## src/rtl/drm_rd_ctrl_if.sv

```systemverilog
// drm_rd_ctrl_if: output word stream of the frame read controller
interface drm_rd_ctrl_if #(
  parameter int DATA_WIDTH = 32
);
  logic [DATA_WIDTH-1:0] m_data;
  logic                  m_valid;
  logic                  m_ready;
  logic                  m_last;
  modport master (output m_data, m_valid, m_last, input m_ready);
  modport slave  (input m_data, m_valid, m_last, output m_ready);
endinterface

```

## src/rtl/drm_rd_ctrl.sv

```systemverilog
// drm_rd_ctrl: reads a completed frame from RAM in natural or bit-reversed order and streams it out
module drm_rd_ctrl #(
  parameter int ADDR_WIDTH = 9,
  parameter int DATA_WIDTH = 32
) (
  input  logic                  clk,
  input  logic                  rst_n,
  input  logic                  frame_rdy,
  input  logic                  bitrev_en,
  output logic [ADDR_WIDTH-1:0] rd_addr,
  output logic                  rd_clk_en,
  input  logic [DATA_WIDTH-1:0] rd_data,
  drm_rd_ctrl_if.master         m,
  output logic                  busy,
  output logic                  frame_done,
  output logic                  ovf_err
);
  typedef enum logic [1:0] {IDLE, READ, DRAIN} state_t;
  state_t                state;
  logic                  brev;
  logic                  inflight;
  logic                  pop;
  logic [ADDR_WIDTH-1:0] cnt;
  logic [ADDR_WIDTH-1:0] ocnt;
  logic [ADDR_WIDTH-1:0] rev;
  logic [DATA_WIDTH-1:0] mem [4];
  logic [1:0]            wp;
  logic [1:0]            rp;
  logic [2:0]            fifo_cnt;
  always_comb begin
    rev = '0;
    for (int i = 0; i < ADDR_WIDTH; i++) rev[i] = cnt[ADDR_WIDTH-1-i];
  end
  // queued words plus the read still in the RAM pipeline never exceed the FIFO depth
  assign rd_clk_en = (state == READ) && ((fifo_cnt + {2'b0, inflight}) < 3'd4);
  assign rd_addr   = brev ? rev : cnt;
  assign m.m_valid = fifo_cnt != 3'd0;
  assign m.m_data  = m.m_valid ? mem[rp] : '0;
  assign m.m_last  = m.m_valid && (ocnt == '1);
  assign pop       = m.m_valid && m.m_ready;
  assign busy      = state != IDLE;
  always_ff @(posedge clk) if (inflight) mem[wp] <= rd_data;
  always_ff @(posedge clk or negedge rst_n) begin
    if (!rst_n) begin
      state      <= IDLE;
      brev       <= 1'b0;
      inflight   <= 1'b0;
      cnt        <= '0;
      ocnt       <= '0;
      wp         <= '0;
      rp         <= '0;
      fifo_cnt   <= '0;
      frame_done <= 1'b0;
      ovf_err    <= 1'b0;
    end else begin
      frame_done <= pop && m.m_last;
      ovf_err    <= frame_rdy && (state != IDLE);
      inflight   <= rd_clk_en;
      fifo_cnt   <= fifo_cnt + {2'b0, inflight} - {2'b0, pop};
      if (inflight) wp <= wp + 2'd1;
      if (pop) begin
        rp   <= rp + 2'd1;
        ocnt <= ocnt + 1'b1;
      end
      if (rd_clk_en) cnt <= cnt + 1'b1;
      case (state)
        IDLE: if (frame_rdy) begin
          brev  <= bitrev_en;
          cnt   <= '0;
          ocnt  <= '0;
          state <= READ;
        end
        READ:    if (rd_clk_en && (cnt == '1)) state <= DRAIN;
        DRAIN:   if (pop && m.m_last) state <= IDLE;
        default: state <= IDLE;
      endcase
    end
  end
endmodule

```

## src/flat_wrapper.sv

```systemverilog
// flat-port wrapper written by rule: the top's interface ports become plain ports
module drm_rd_ctrl_flat 
#(
  parameter int ADDR_WIDTH = 9,
  parameter int DATA_WIDTH = 32
)
  (clk, rst_n, frame_rdy, bitrev_en, rd_addr, rd_clk_en, rd_data, busy, frame_done, ovf_err, m_m_data, m_m_valid, m_m_last, m_m_ready);
  drm_rd_ctrl_if #(.DATA_WIDTH(DATA_WIDTH)) m_i ();
  input  logic clk;
  input  logic rst_n;
  input  logic frame_rdy;
  input  logic bitrev_en;
  output logic [ADDR_WIDTH-1:0] rd_addr;
  output logic rd_clk_en;
  input  logic [DATA_WIDTH-1:0] rd_data;
  output logic busy;
  output logic frame_done;
  output logic ovf_err;
  output wire logic [$bits(m_i.m_data)-1:0] m_m_data;
  output wire logic [$bits(m_i.m_valid)-1:0] m_m_valid;
  output wire logic [$bits(m_i.m_last)-1:0] m_m_last;
  input wire logic [$bits(m_i.m_ready)-1:0] m_m_ready;
  assign m_m_data = m_i.m_data;
  assign m_m_valid = m_i.m_valid;
  assign m_m_last = m_i.m_last;
  assign m_i.m_ready = m_m_ready;
  drm_rd_ctrl #(.ADDR_WIDTH(ADDR_WIDTH), .DATA_WIDTH(DATA_WIDTH)) u_core (.clk(clk), .rst_n(rst_n), .frame_rdy(frame_rdy), .bitrev_en(bitrev_en), .rd_addr(rd_addr), .rd_clk_en(rd_clk_en), .rd_data(rd_data), .m(m_i), .busy(busy), .frame_done(frame_done), .ovf_err(ovf_err));
endmodule
```

## config.mk

```make
export PLATFORM = asap7
export DESIGN_NAME = drm_rd_ctrl_flat
export DESIGN_NICKNAME = d
export VERILOG_FILES = /design/src/rtl/drm_rd_ctrl_if.sv /design/src/rtl/drm_rd_ctrl.sv /design/src/flat_wrapper.sv
export SDC_FILE = /design/constraint.sdc
export NUM_CORES = 1
export LEC_CHECK = 0
export CORE_MARGIN = 1.5
export CORE_UTILIZATION = 38
export CORNER = WC
export DETAILED_ROUTE_END_ITERATION = 6
export DONT_BUFFER_PORTS = 1
export PLACE_DENSITY_LB_ADDON = 0.05
export SETUP_SLACK_MARGIN = 10.0
export SLEW_MARGIN = 10
export SYNTH_ARGS = -nofsm -noshare
export SYNTH_HDL_FRONTEND = slang
export SYNTH_SLANG_ARGS = --single-unit
```

## constraint.sdc

```tcl
# times in ps, capacitances in fF
create_clock -name clk -period 436 [get_ports clk]
set_input_delay 87.2 -clock clk [delete_from_list [all_inputs] [get_ports clk]]
set_output_delay 87.2 -clock clk [all_outputs]
set_load 2 [all_outputs]
```

# Word-level counts from Yosys, hierarchy flattened
# Memory sizes are Yosys's and may differ from the RTL's.
# Cells that the tools add are included.
[op_classes] reduce_logical=11 n_addsub=6 mul=0 shifts=0 n_mux=14 n_div=0 n_lt_le_gt_ge=1 n_bitwise=0 eq_ne=7
[op_table] op="$mux W9" count=7
[op_table] op="$mux W32" count=1
[op_table] op="$add A9 B1 Y9 const B" count=2
[op_table] op="$eq A9 B9 Y1 const B" count=2
[op_table] op="$logic_and A1 B1 Y1" count=6
[op_table] op="$mux W2" count=3
[op_table] op="$pmux W2 S3" count=1
[op_table] op="$add A2 B1 Y2 const B" count=2
[op_table] op="$ne A2 B2 Y1 const B" count=2
[op_table] op="$add A3 B1 Y3" count=1
[op_table] op="$lt A3 B3 Y1 const B" count=1
[op_table] op="$reduce_and A3 Y1" count=1
[op_table] op="$reduce_bool A3 Y1" count=1
[op_table] op="$sub A3 B1 Y3" count=1
[op_table] op="$eq A2 B1 Y1 const B" count=1
[op_table] op="$eq A2 B2 Y1 const B" count=1
[op_table] op="$logic_not A2 Y1" count=1
[op_table] op="$mux W1" count=2
[op_table] op="$ne A2 B1 Y1 const B" count=1
[op_table] op="$reduce_and A2 Y1" count=1
[op_table] op="$reduce_bool A2 Y1" count=1
[totals] ram_bits=128 n_memories=1 wordCells=50 reg_bits=31 latch_bits=0 romBits=0
[mem_list] memory="u_core.mem" words=4 width=32 rd=1 rd_clocked_by_memory_dff=0 write_ports=1 line_no="drm_rd_ctrl.sv:26" rtl="logic [DATA_WIDTH-1:0] mem [4];"

# Longest topological paths before layout
# Gate-level depths: netlist (run 1).
[depth] word_depth=6 depth_mapped=7 ltp_nobuf=5

# Worst setup path before layout (run 1)
# No wires, ideal clock.
[synth_path] path_kind="reg2reg" startpoint="register u_core.ocnt[2]" endpoint="register u_core.state[1]" stages_incl_launch_ff=6 setup_time_ps=10.9 path_slack_ps=27.9 arrival_ps=397.2 required_time_ps=425.1 path_cell_list="DFFASRHQNx1 > OR5x1 > OR4x1 > OR3x1 > AO32x1 > BUFx3"
[synth_via] elab_chain_len=5
[synth_rtl] element="start, declared" line_no="drm_rd_ctrl.sv:24" rtl="logic [ADDR_WIDTH-1:0] ocnt;"
[synth_rtl] element="start signal, assigned" line_no="drm_rd_ctrl.sv:63" rtl="ocnt <= ocnt + 1'b1;"
[synth_rtl] element="$eq A9 B9 Y1" line_no="drm_rd_ctrl.sv:39" rtl="assign m.m_last = m.m_valid && (ocnt == '1);"
[synth_rtl] element="$logic_and A1 B1 Y1" line_no="drm_rd_ctrl.sv:39"
[synth_rtl] element="$logic_and A1 B1 Y1" line_no="drm_rd_ctrl.sv:74" rtl="DRAIN: if (pop && m.m_last) state <= IDLE;"
[synth_rtl] element="$ne A2 B1 Y1 (no source line)"
[synth_rtl] element="$reduce_and A3 Y1 (no source line)"
[synth_rtl] element="end signal, assigned" line_no="drm_rd_ctrl.sv:73" rtl="READ: if (rd_clk_en && (cnt == '1)) state <= DRAIN;"
[synth_rtl] element="end signal, assigned" line_no="drm_rd_ctrl.sv:74"
[synth_rtl] element="end signal, assigned" line_no="drm_rd_ctrl.sv:75" rtl="default: state <= IDLE;"
[synth_rtl] element="end, declared" line_no="drm_rd_ctrl.sv:19" rtl="state_t state;"
# No other way between the ends.
# A chain may end at the register's enable or synchronous reset.

# Worst setup path in the final report (run 1)
[layout_path] startpoint="register u_core.rp[0]" endpoint="output port m_m_data[2]"
[layout_via] elab_chain_len=2
[layout_rtl] element="start, declared" line_no="drm_rd_ctrl.sv:28" rtl="logic [1:0] rp;"
[layout_rtl] element="start signal, assigned" line_no="drm_rd_ctrl.sv:62" rtl="rp <= rp + 2'd1;"
[layout_rtl] element="$mem_v2 Z4 W32"
[layout_rtl] element="$mux W32" line_no="drm_rd_ctrl.sv:38" rtl="assign m.m_data = m.m_valid ? mem[rp] : '0;"
[layout_rtl] element="end, declared" line_no="flat_wrapper.sv:19" rtl="output wire logic [$bits(m_i.m_data)-1:0] m_m_data;"
# No other way between the ends.

==> reports/metrics.cfg, run 1 <==
[setup_path]
setup.worst_path.start = u_core.rp[0]
critical_path_cell_count = 6
critPathLaunchType = flop
crit_slowest_cell = DFFASRHQNx1
critPathMaxStageDelay_ps = 94
timing.rr.start = u_core.fifo_cnt[0]
r2r_cells = 7
cp_max_fo = 6
cp_num_buf_inv = 3
r2r_setup_slack_ps = 20
crit_chain = BUFx3, BUFx6f, BUFx6f, NAND2x1, OA211x2, OA21x2
arrival_ps = 432
endpoint = m_m_data[2]
r2r-end = u_core.ocnt[8]
cp_top_family = buffers and inverters
worstSetupPathType = flop to primary output
crit_required_ps = 349
crit_path_end_kind = primary output
crit_top_cell = BUFx6f

[timing]
fmax_ghz = 1.92
tns_ps = -2596
fin_ws_ps = -83.6
holdWs_ps = 3.74
maxSlewHeadroom = 0.323
rsz0062_at_grt = true
fin_crit_sh = 1.19
period_needed_ps = 520
final_hold_viol_count = 0
worst_slew_pin_slew_ps = 217
slew_viol_final = 0
setup_viol_count_final = 34
finClkSkew_ps = 9.53

[detailed_routing]
vias = 7587
routedWlPerCell_um = 2.06
antenna_left = 0
drt_iter0_markers = 172
drc = 0
vias_per_cell = 6.72
drtPass1Iterations = 3
totalWireLength_um = 2330

[grt]
grt_max_degree = 43
grt_usage = 0.0691
grt_pass1_vias = 7158
grt_pass1_wl_um = 3620
grt_remaining_overflow = 0

[flow_run]
maxCapViolations = 0

[logic_synthesis]
synth_top_cell_by_area = DFFHQNx1
synth_area_um2 = 110
syn_area_per_cell_um2 = 0.129
yosys.area.top_type_share = 0.340
synth_warnings = 1
synth-main-ff-cell = DFFHQNx1
synthArstFlopShare = 0.195
syn_inst = 849
yosysUniqueCellTypes = 28
ys_ff_latch = 159
netlist_top_cells_area = DFFHQNx1 34%, DFFASRHQNx1 11%, NAND2x1 9.2%
yosysSeqAreaShare = 0.447

[power_and_ir_drop]
vdd_ir_drop_max_mv = 4.76
power_w = 0.00223
p_leak_nw = 1410
power_density_nw_per_um2 = 17000

[floorplan]
core_area_um2 = 284
ios = 84
die-area_um2 = 400
fp.dieW_um = 20.0
initial_core_util = 0.387
die_h_um = 20.0
rows = 62

[clock_network]
cts-buffers-inserted = 17
clock-sinks = 159
clk_latency_ps = 127
htreeDepth = 4
clkSlewWorstSetupHoldPaths_ps = 26
cts_tree = done
clockBufferDepth = 2
cts_root_buf = BUFx4

[placed_design]
port_buffers = 0
gp_congestion = 0.523
pre_cts_ws_ps = 33.0
dp_hpwl_um = 1410

[outcome]
run_status = finished, violations left
violations = setup timing

[cells_and_area]
n_antenna_cell = 0
area_delta_synth_final_pct = 19.4
nets = 1029
drive_gt1_frac = 0.372

[hold_path]
hp-class = input pin to flop

==> how the worst min path moves through the flow <==
stage                           start                 to  cells after the start
after floorplan                 rst_n        u_core.brev                      0
after global placement          rst_n      u_core.cnt[0]                      0
after detailed placement        rst_n    u_core.state[1]                      0
after CTS                 rd_data[18]  u_core.mem[1][18]                      2
after global routing      rd_data[14]  u_core.mem[0][14]                      2
final                      rd_data[1]   u_core.mem[0][1]                      2
==> kinds of logic (layout without fill, tap and decap cells) <==
logic type | after synthesis | count (layout) | synth area share
buffers and inverters | 153 | 279 | 0.0786
DFF | 159 | 159 | 0.447
and+or+nand+nor | 271 | 271 | 0.220
xor gates and xnor gates | 11 | 11 | 0.0161
other | 1 | 31 | 0.000398
AOI/OAI and AO/OA | 254 | 254 | 0.238
==> Yosys cell counts (8+ instances only) <==
| cell | count |
|---|---|
| INVx1 | 89 |
| XOR2x2 | 8 |
| DFFHQNx1 | 128 |
| DFFASRHQNx1 | 31 |
| AND3x1 | 17 |
| OA21x2 | 80 |
| NOR2x1 | 97 |
| BUFx2 | 59 |
| NAND2x1 | 115 |
| AO21x1 | 97 |
| OA211x2 | 66 |
| OR3x1 | 14 |
==> cell type report <==
cell class	instances	area, um2
well taps	124	3.62
multi-input cells	536	52.5
flip-flops and latches	159	49.1
tie cells	31	1.36
repair buffers	158	14.4
clock inverters	13	2.52
clock buffers	19	3.69
inverters	89	3.99
fillers	1438	153
==> sequential cells by signal (all words and copies together) (netlist names), 2 cells and up <==
name / flops
u_core.state: 2
u_core.ocnt: 9
u_core.cnt: 9
u_core.mem: 128
u_core.fifo_cnt: 3
u_core.rp: 2
u_core.wp: 2
==> report_power, final <==
group	internal (W)	switching, W	total [W]
registers	0.000647	0.000128	0.000775
clock network	0.000155	0.000153	0.000308
logic	0.000616	0.000526	0.00114
total	0.00142	0.000806	0.00223
==> cell usage in the layout (no fill, tap or decap), types with 4 or more instances in the layout <==
| master | netlist | routed |
|---|---|---|
| BUFx6f | 0 | 11 |
| NAND2x1 | 115 | 110 |
| OA21x2 | 80 | 80 |
| INVx5 | 0 | 4 |
| OR3x1 | 14 | 14 |
| BUFx2 | 59 | 115 |
| CKINVDCx6p67 | 0 | 4 |
| BUFx12f | 0 | 7 |
| NAND2x2 | 0 | 5 |
| AO21x1 | 97 | 97 |
| DFFHQNx1 | 128 | 128 |
| NOR2x1 | 97 | 97 |
| DFFASRHQNx1 | 31 | 31 |
| TIEHIx1 | 1 | 31 |
| BUFx4 | 0 | 5 |
| XOR2x2 | 8 | 8 |
| AND2x2 | 7 | 7 |
| INVx1 | 89 | 85 |
| AO31x2 | 4 | 4 |
| BUFx4f | 0 | 4 |
| OA211x2 | 66 | 66 |
| OAI21x1 | 5 | 5 |
| OR4x1 | 7 | 7 |
| BUFx3 | 5 | 15 |
| BUFx10 | 0 | 18 |
| OR5x1 | 4 | 4 |
| AND3x1 | 17 | 17 |
==> per-layer routing <==
metal  part of all wire  vias to the layer above  wire, um  global-route usage
M5                0.020                        0        46              0.0142
M7                    0                        -         0                   0
M6                    0                        0         0                   0
M1                    -                     3058         -                   -
M3                 0.49                      270      1150               0.142
M2                 0.42                     4208       978               0.156
M4                0.067                       51       157              0.0236
==> per-stage QoR <==
stage	utilization	instances	cell area (um2)
2_1_floorplan	-	879	111
4_1_cts	0.454	1113	129
3_5_place_dp	0.399	970	113
6_report	0.462	1129	131
5_1_grt	0.462	1129	131
3_3_place_gp	0.399	970	113
==> timing repair <==
action | CTS | global route
setup buffers | 17 | 6
hold buffers | 90 | 4
hold endpoints to repair | 162 | 10
cloned | 4 | 6
pin swaps | 5 | 11
endpoints found under the setup margin | 43 | 59
resized for setup | 27 | 30
Note: power is estimated with default switching activity, not from simulation.
==> run 2, diff against run 1 <==
--- a/config.mk
+++ b/config.mk
@@ -6,7 +6,7 @@
 export NUM_CORES = 1
 export LEC_CHECK = 0
 export CORE_MARGIN = 1.5
-export CORE_UTILIZATION = 38
+export CORE_UTILIZATION = 55
 export CORNER = WC
 export DETAILED_ROUTE_END_ITERATION = 6
 export DONT_BUFFER_PORTS = 1
==> constraint.sdc (replaced) <==
# times in ps, capacitances in fF
create_clock -name clk -period 469 [get_ports clk]
set_input_delay 93.8 -clock clk [delete_from_list [all_inputs] [get_ports clk]]
set_output_delay 93.8 -clock clk [all_outputs]
set_load 2 [all_outputs]
==> run 2 against run 1 <==
Against the previous run:
- the run still ends with setup timing unresolved
- worst setup slack better by 32 ps
- hold slack better by 2.8 ps
- global-route usage is 1.7 points higher
- sequential share of layout area is 1.7 points higher
- design area is 4.4% lower
- core utilization is 18 points higher
- combinational power is 13% lower
- clock skew is 0.41 ps lower
- wire length is 9.1% lower
- clock power is 4% higher
- cell count is 8.1% lower
- non-clock buffer count is 70 lower
- critical endpoint is now m_m_data[18]
==> reports/metrics.cfg, run 2 (synthesized netlist as in run 1, its figures left out) <==
[detailed_routing]
totalWireLength_um = 2120
vias_per_cell = 7.05
vias = 7319
drtPass1Iterations = 4
routedWlPerCell_um = 2.04
drt_iter0_markers = 139
antenna_left = 0
drc = 0

[setup_path]
cp_max_fo = 8
critPathMaxStageDelay_ps = 95
worstSetupPathType = flop to primary output
r2r_setup_slack_ps = 61
critical_path_cell_count = 5
crit_path_end_kind = primary output
cp_num_buf_inv = 2
critPathLaunchType = flop
cp_top_family = compound AO/OA/AOI/OAI gates
crit_chain = BUFx6f, BUFx12f, NAND2x2, OA211x2, OA21x2
arrival_ps = 426
r2r_cells = 5
crit_required_ps = 375
crit_slowest_cell = DFFASRHQNx1

[outcome]
run_status = finished, violations left
violations = setup timing

[cells_and_area]
fill_cells = 964
largestRegisters = u_core.mem x128, u_core.cnt x9, u_core.ocnt x9
drive_gt1_frac = 0.327
layout_commonest_cell = DFFHQNx1
final_cell_mix = 128 x DFFHQNx1, 109 x NAND2x1, 97 x NOR2x1, 97 x AO21x1, 85 x INVx1
n_antenna_cell = 0
regMostFlops = u_core.mem
largest_register_ffs = 128
finalInstanceArea_um2 = 125
nets = 960
area_delta_synth_final_pct = 14.1
fin_cells = 1038

[timing]
fin_ws_ps = -51.1
maxSlewHeadroom = 0.355
fin_crit_sh = 1.11
finClkSkew_ps = 9.12
tns_ps = -1593
fmax_ghz = 1.92
period_needed_ps = 520
setup_viol_count_final = 34
worst_slew_pin_slew_ps = 207
final_hold_viol_count = 0
rsz0062_at_grt = true
slew_viol_final = 0

[flow_run]
maxCapViolations = 0

[clock_network]
htreeDepth = 4
clkSlewWorstSetupHoldPaths_ps = 27
cts_root_buf = BUFx4
clock-sinks = 159
cts_tree = done
clockBufferDepth = 2
cts-buffers-inserted = 17
clk_latency_ps = 124

[grt]
grt_usage = 0.0863
grt_remaining_overflow = 0
grt_max_degree = 53
grt_pass1_wl_um = 3350
grt_pass1_vias = 6773

[placed_design]
pre_cts_ws_ps = 54.9
placed_area_um2 = 111
dp.cells = 936
dp_hpwl_um = 1250
port_buffers = 0
gp_congestion = 0.512

[power_and_ir_drop]
power_w = 0.00204
p_leak_nw = 1350
vdd_ir_drop_max_mv = 4.43
power_density_nw_per_um2 = 16300

[floorplan]
fp.dieW_um = 17.1
initial_core_util = 0.566
die_h_um = 17.1
ios = 84
rows = 51
core_area_um2 = 194
die-area_um2 = 293

[hold_path]
whs_path_depth = 2
hp-class = input pin to flop

==> run 2: cell type report <==
type / count / area [um2] / share of cell area
timing repair inverter: 1 / 0.0729 / 0.000582
clock inverter: 10 / 1.43 / 0.0114
multi-input combinational: 536 / 52.5 / 0.419
sequential: 159 / 49.1 / 0.392
tap: 102 / 2.97 / 0.0237
timing repair buffer: 88 / 8.92 / 0.0712
inverter: 89 / 3.99 / 0.0319
tie: 31 / 1.36 / 0.0108
clock buffer: 22 / 5.00 / 0.0399
==> run 2: timing repair <==
action	CTS	global route
setup endpoints to repair	40	37
hold endpoints to repair	162	9
cloned	8	2
setup buffers	7	10
hold buffers	38	5
resized for setup	48	9
pin swaps	5	12
==> run 2: path summary, 6_finish.rpt <==
| check | start | to |
|---|---|---|
| setup / recovery | u_core.rp[0] | m_m_data[18] |
| min in group asynchronous | rst_n | u_core.ocnt[5] |
| hold reg to reg | u_core.mem[2][28] | u_core.mem[2][28] |
| hold / removal | rd_data[30] | u_core.mem[1][30] |
| max in group asynchronous | rst_n | u_core.cnt[1] |
| setup reg to reg | u_core.fifo_cnt[1] | u_core.cnt[7] |
==> run 2: stage by stage <==
step	util	hold slack, ps
CTS	0.637	1.31
detailed placement	0.573	66.9
floorplan	-	65.6
finish	0.646	6.55
global route	0.646	0.262
global placement	0.573	67.0
==> run 2: worst reg2reg max path: stages, from the launching register on <==
cell         delay [ps]
DFFASRHQNx1         105
OR3x1                64
XNOR2x2              56
BUFx2                55
AND5x1               69
AO21x1               26
==> run 2: per-layer routing <==
layer / global-route usage / wire length [um] / vias to the layer above
M3: 0.172 / 1020 / 378
M2: 0.199 / 854 / 3948
M5: 0.0232 / 55 / 0
M7: 0 / 0 / -
M4: 0.0267 / 187 / 73
M6: 0 / 0 / 0
M1: - / - / 2920
==> run 2: power by group <==
part,switching (W),internal (W),leakage (nW)
registers,0.000125,0.000601,469
logic,0.000468,0.000523,758
clock network,0.000130,0.000188,122
total,0.000723,0.00131,1350
==> run 3, diff against run 2 <==
--- a/config.mk
+++ b/config.mk
@@ -10,6 +10,7 @@
 export CORNER = WC
 export DETAILED_ROUTE_END_ITERATION = 6
 export DONT_BUFFER_PORTS = 1
+export MAX_ROUTING_LAYER = M5
 export PLACE_DENSITY_LB_ADDON = 0.05
 export SETUP_SLACK_MARGIN = 10.0
 export SLEW_MARGIN = 10
==> run 3 against run 2 <==
Against the previous run:
- the flow still finishes with violations (setup timing)
- sequential power about the same
- non-clock buffer count down 3
- fmax down 0.34%
- sequential share of layout area up 0.79 points
- wire length down 2.4%
- clock-buffer cell count down 1
- cell count down 0.39%
- critical path type unchanged
- largest cell class unchanged
- largest power group unchanged
==> reports/metrics.cfg, run 3 (synthesized netlist as in run 1, its figures left out) <==
[outcome]
run_status = finished, violations left
violations = setup timing

[cells_and_area]
register_area_um2 = 49.1
largest_register_ffs = 128
multi_input_area_um2 = 52.2
fill_cells = 1021
n_antenna_cell = 0
layout_commonest_cell = DFFHQNx1
fin_cells = 1034
final_cell_mix = 128 x DFFHQNx1, 114 x NAND2x1, 97 x NOR2x1, 97 x AO21x1, 85 x INVx1
finalInstanceArea_um2 = 123
area_delta_synth_final_pct = 11.9
drive_gt1_frac = 0.319
utilization = 0.633
largestRegisters = u_core.mem x128, u_core.cnt x9, u_core.ocnt x9
regMostFlops = u_core.mem
nets = 957

[timing]
final_hold_viol_count = 0
tns_ps = -1549
fmax_ghz = 1.92
worst_slew_pin_slew_ps = 214
maxSlewHeadroom = 0.332
rsz0062_at_grt = true
fin_crit_sh = 1.11
setup_viol_count_final = 34
fin_ws_ps = -52.9
slew_viol_final = 0
period_needed_ps = 522
finClkSkew_ps = 9.53

[power_and_ir_drop]
p_leak_nw = 1310
vdd_ir_drop_max_mv = 4.73
power_frac_seq = 0.365
p_sw_w = 0.000707
internal_power_w = 0.00127
pwr-share-comb = 0.487
swShare = 0.357
power_w = 0.00198
clkPwrFrac = 0.148
power_density_nw_per_um2 = 16100

[placed_design]
dp_hpwl_um = 1290
gp_congestion = 0.556
placed_area_um2 = 111
dp.cells = 937
port_buffers = 0

[detailed_routing]
drtPass1Iterations = 4
drt_iter0_markers = 133
vias_per_cell = 6.96
vias = 7201
routedWlPerCell_um = 2.00
drc = 0
totalWireLength_um = 2070
antenna_left = 0

[floorplan]
rows = 51
die-area_um2 = 293
initial_core_util = 0.566
fp.dieW_um = 17.1
ios = 84
core_area_um2 = 194
die_h_um = 17.1

[clock_network]
htreeDepth = 4
clkSlewWorstSetupHoldPaths_ps = 25
cts-buffers-inserted = 17
cts_root_buf = BUFx4
clk_latency_ps = 125
clock-sinks = 159
clockBufferDepth = 2
cts_tree = done

[grt]
grt_pass1_vias = 6653
grt_usage = 0.110
grt_max_degree = 53
grt_pass1_wl_um = 3310
grt_remaining_overflow = 0

[setup_path]
crit_required_ps = 375
worstSetupPathType = flop to primary output
cp_max_fo = 28
critPathLaunchType = flop
arrival_ps = 428
crit_path_end_kind = primary output

[flow_run]
maxCapViolations = 0

[hold_path]
hp-class = input pin to flop

## run 3: area by class of cell
type | instances | share of cell area
repair buffers | 85 | 0.0629
flip-flops and latches | 159 | 0.399
tie cells | 31 | 0.0110
repair inverters | 1 | 0.000593
multi-input cells | 536 | 0.425
inverters | 89 | 0.0326
well taps | 102 | 0.0242
clock inverters | 10 | 0.00748
clock buffers | 21 | 0.0368
## run 3: metrics by stage
stage | setup WS [ps] | hold slack (ps)
after floorplan | 58.1 | 65.6
after global placement | 60.9 | 67.1
after detailed placement | 56.4 | 67.1
after CTS | -52.5 | 1.89
after global routing | -68.9 | 0.508
final | -52.9 | 6.78
## run 3: critical path, stage by stage, from the launching register on
cell         delay, ps
DFFASRHQNx1         94
BUFx6f              45
BUFx12f             37
NAND2x1             18
OA211x2             54
OA21x2              45
## run 3: power by group through the flow
stage                     logic, W  registers (W)  clock network (W)
after global placement    0.000885       0.000737                  0
after detailed placement  0.000894       0.000741                  0
after CTS                 0.000958       0.000725           0.000295
final                     0.000964       0.000724           0.000293
after global routing       0.00102       0.000734           0.000306
after floorplan           0.000837       0.000722                  0
## run 3: path summary, 6_finish.rpt
check                      slack [ps]                end  cells past startpoint               start
hold / removal                      7  u_core.mem[3][25]                      2         rd_data[25]
setup / recovery                  -53       m_m_data[18]                      5        u_core.rp[0]
min in group asynchronous           7     u_core.ocnt[5]                      1               rst_n
max in group asynchronous         404      u_core.cnt[1]                      1               rst_n
setup reg to reg                   45    u_core.state[1]                      6  u_core.fifo_cnt[0]
hold reg to reg                    99  u_core.mem[2][16]                      2   u_core.mem[2][16]
## run 3: what timing repair did
action,CTS,global route
hold buffers,38,3
endpoints found under the hold margin,162,6
setup buffers,14,8
endpoints found under the setup margin,39,39
cloned,3,0
gates resized for setup,29,5
pin swaps,4,2
## run 3: routing by layer
layer / GRT usage / routed length (um)
M7: - / 0
M6: - / 0
M5: 0.0202 / 53
M4: 0.0259 / 142
M3: 0.167 / 1000
M2: 0.201 / 871
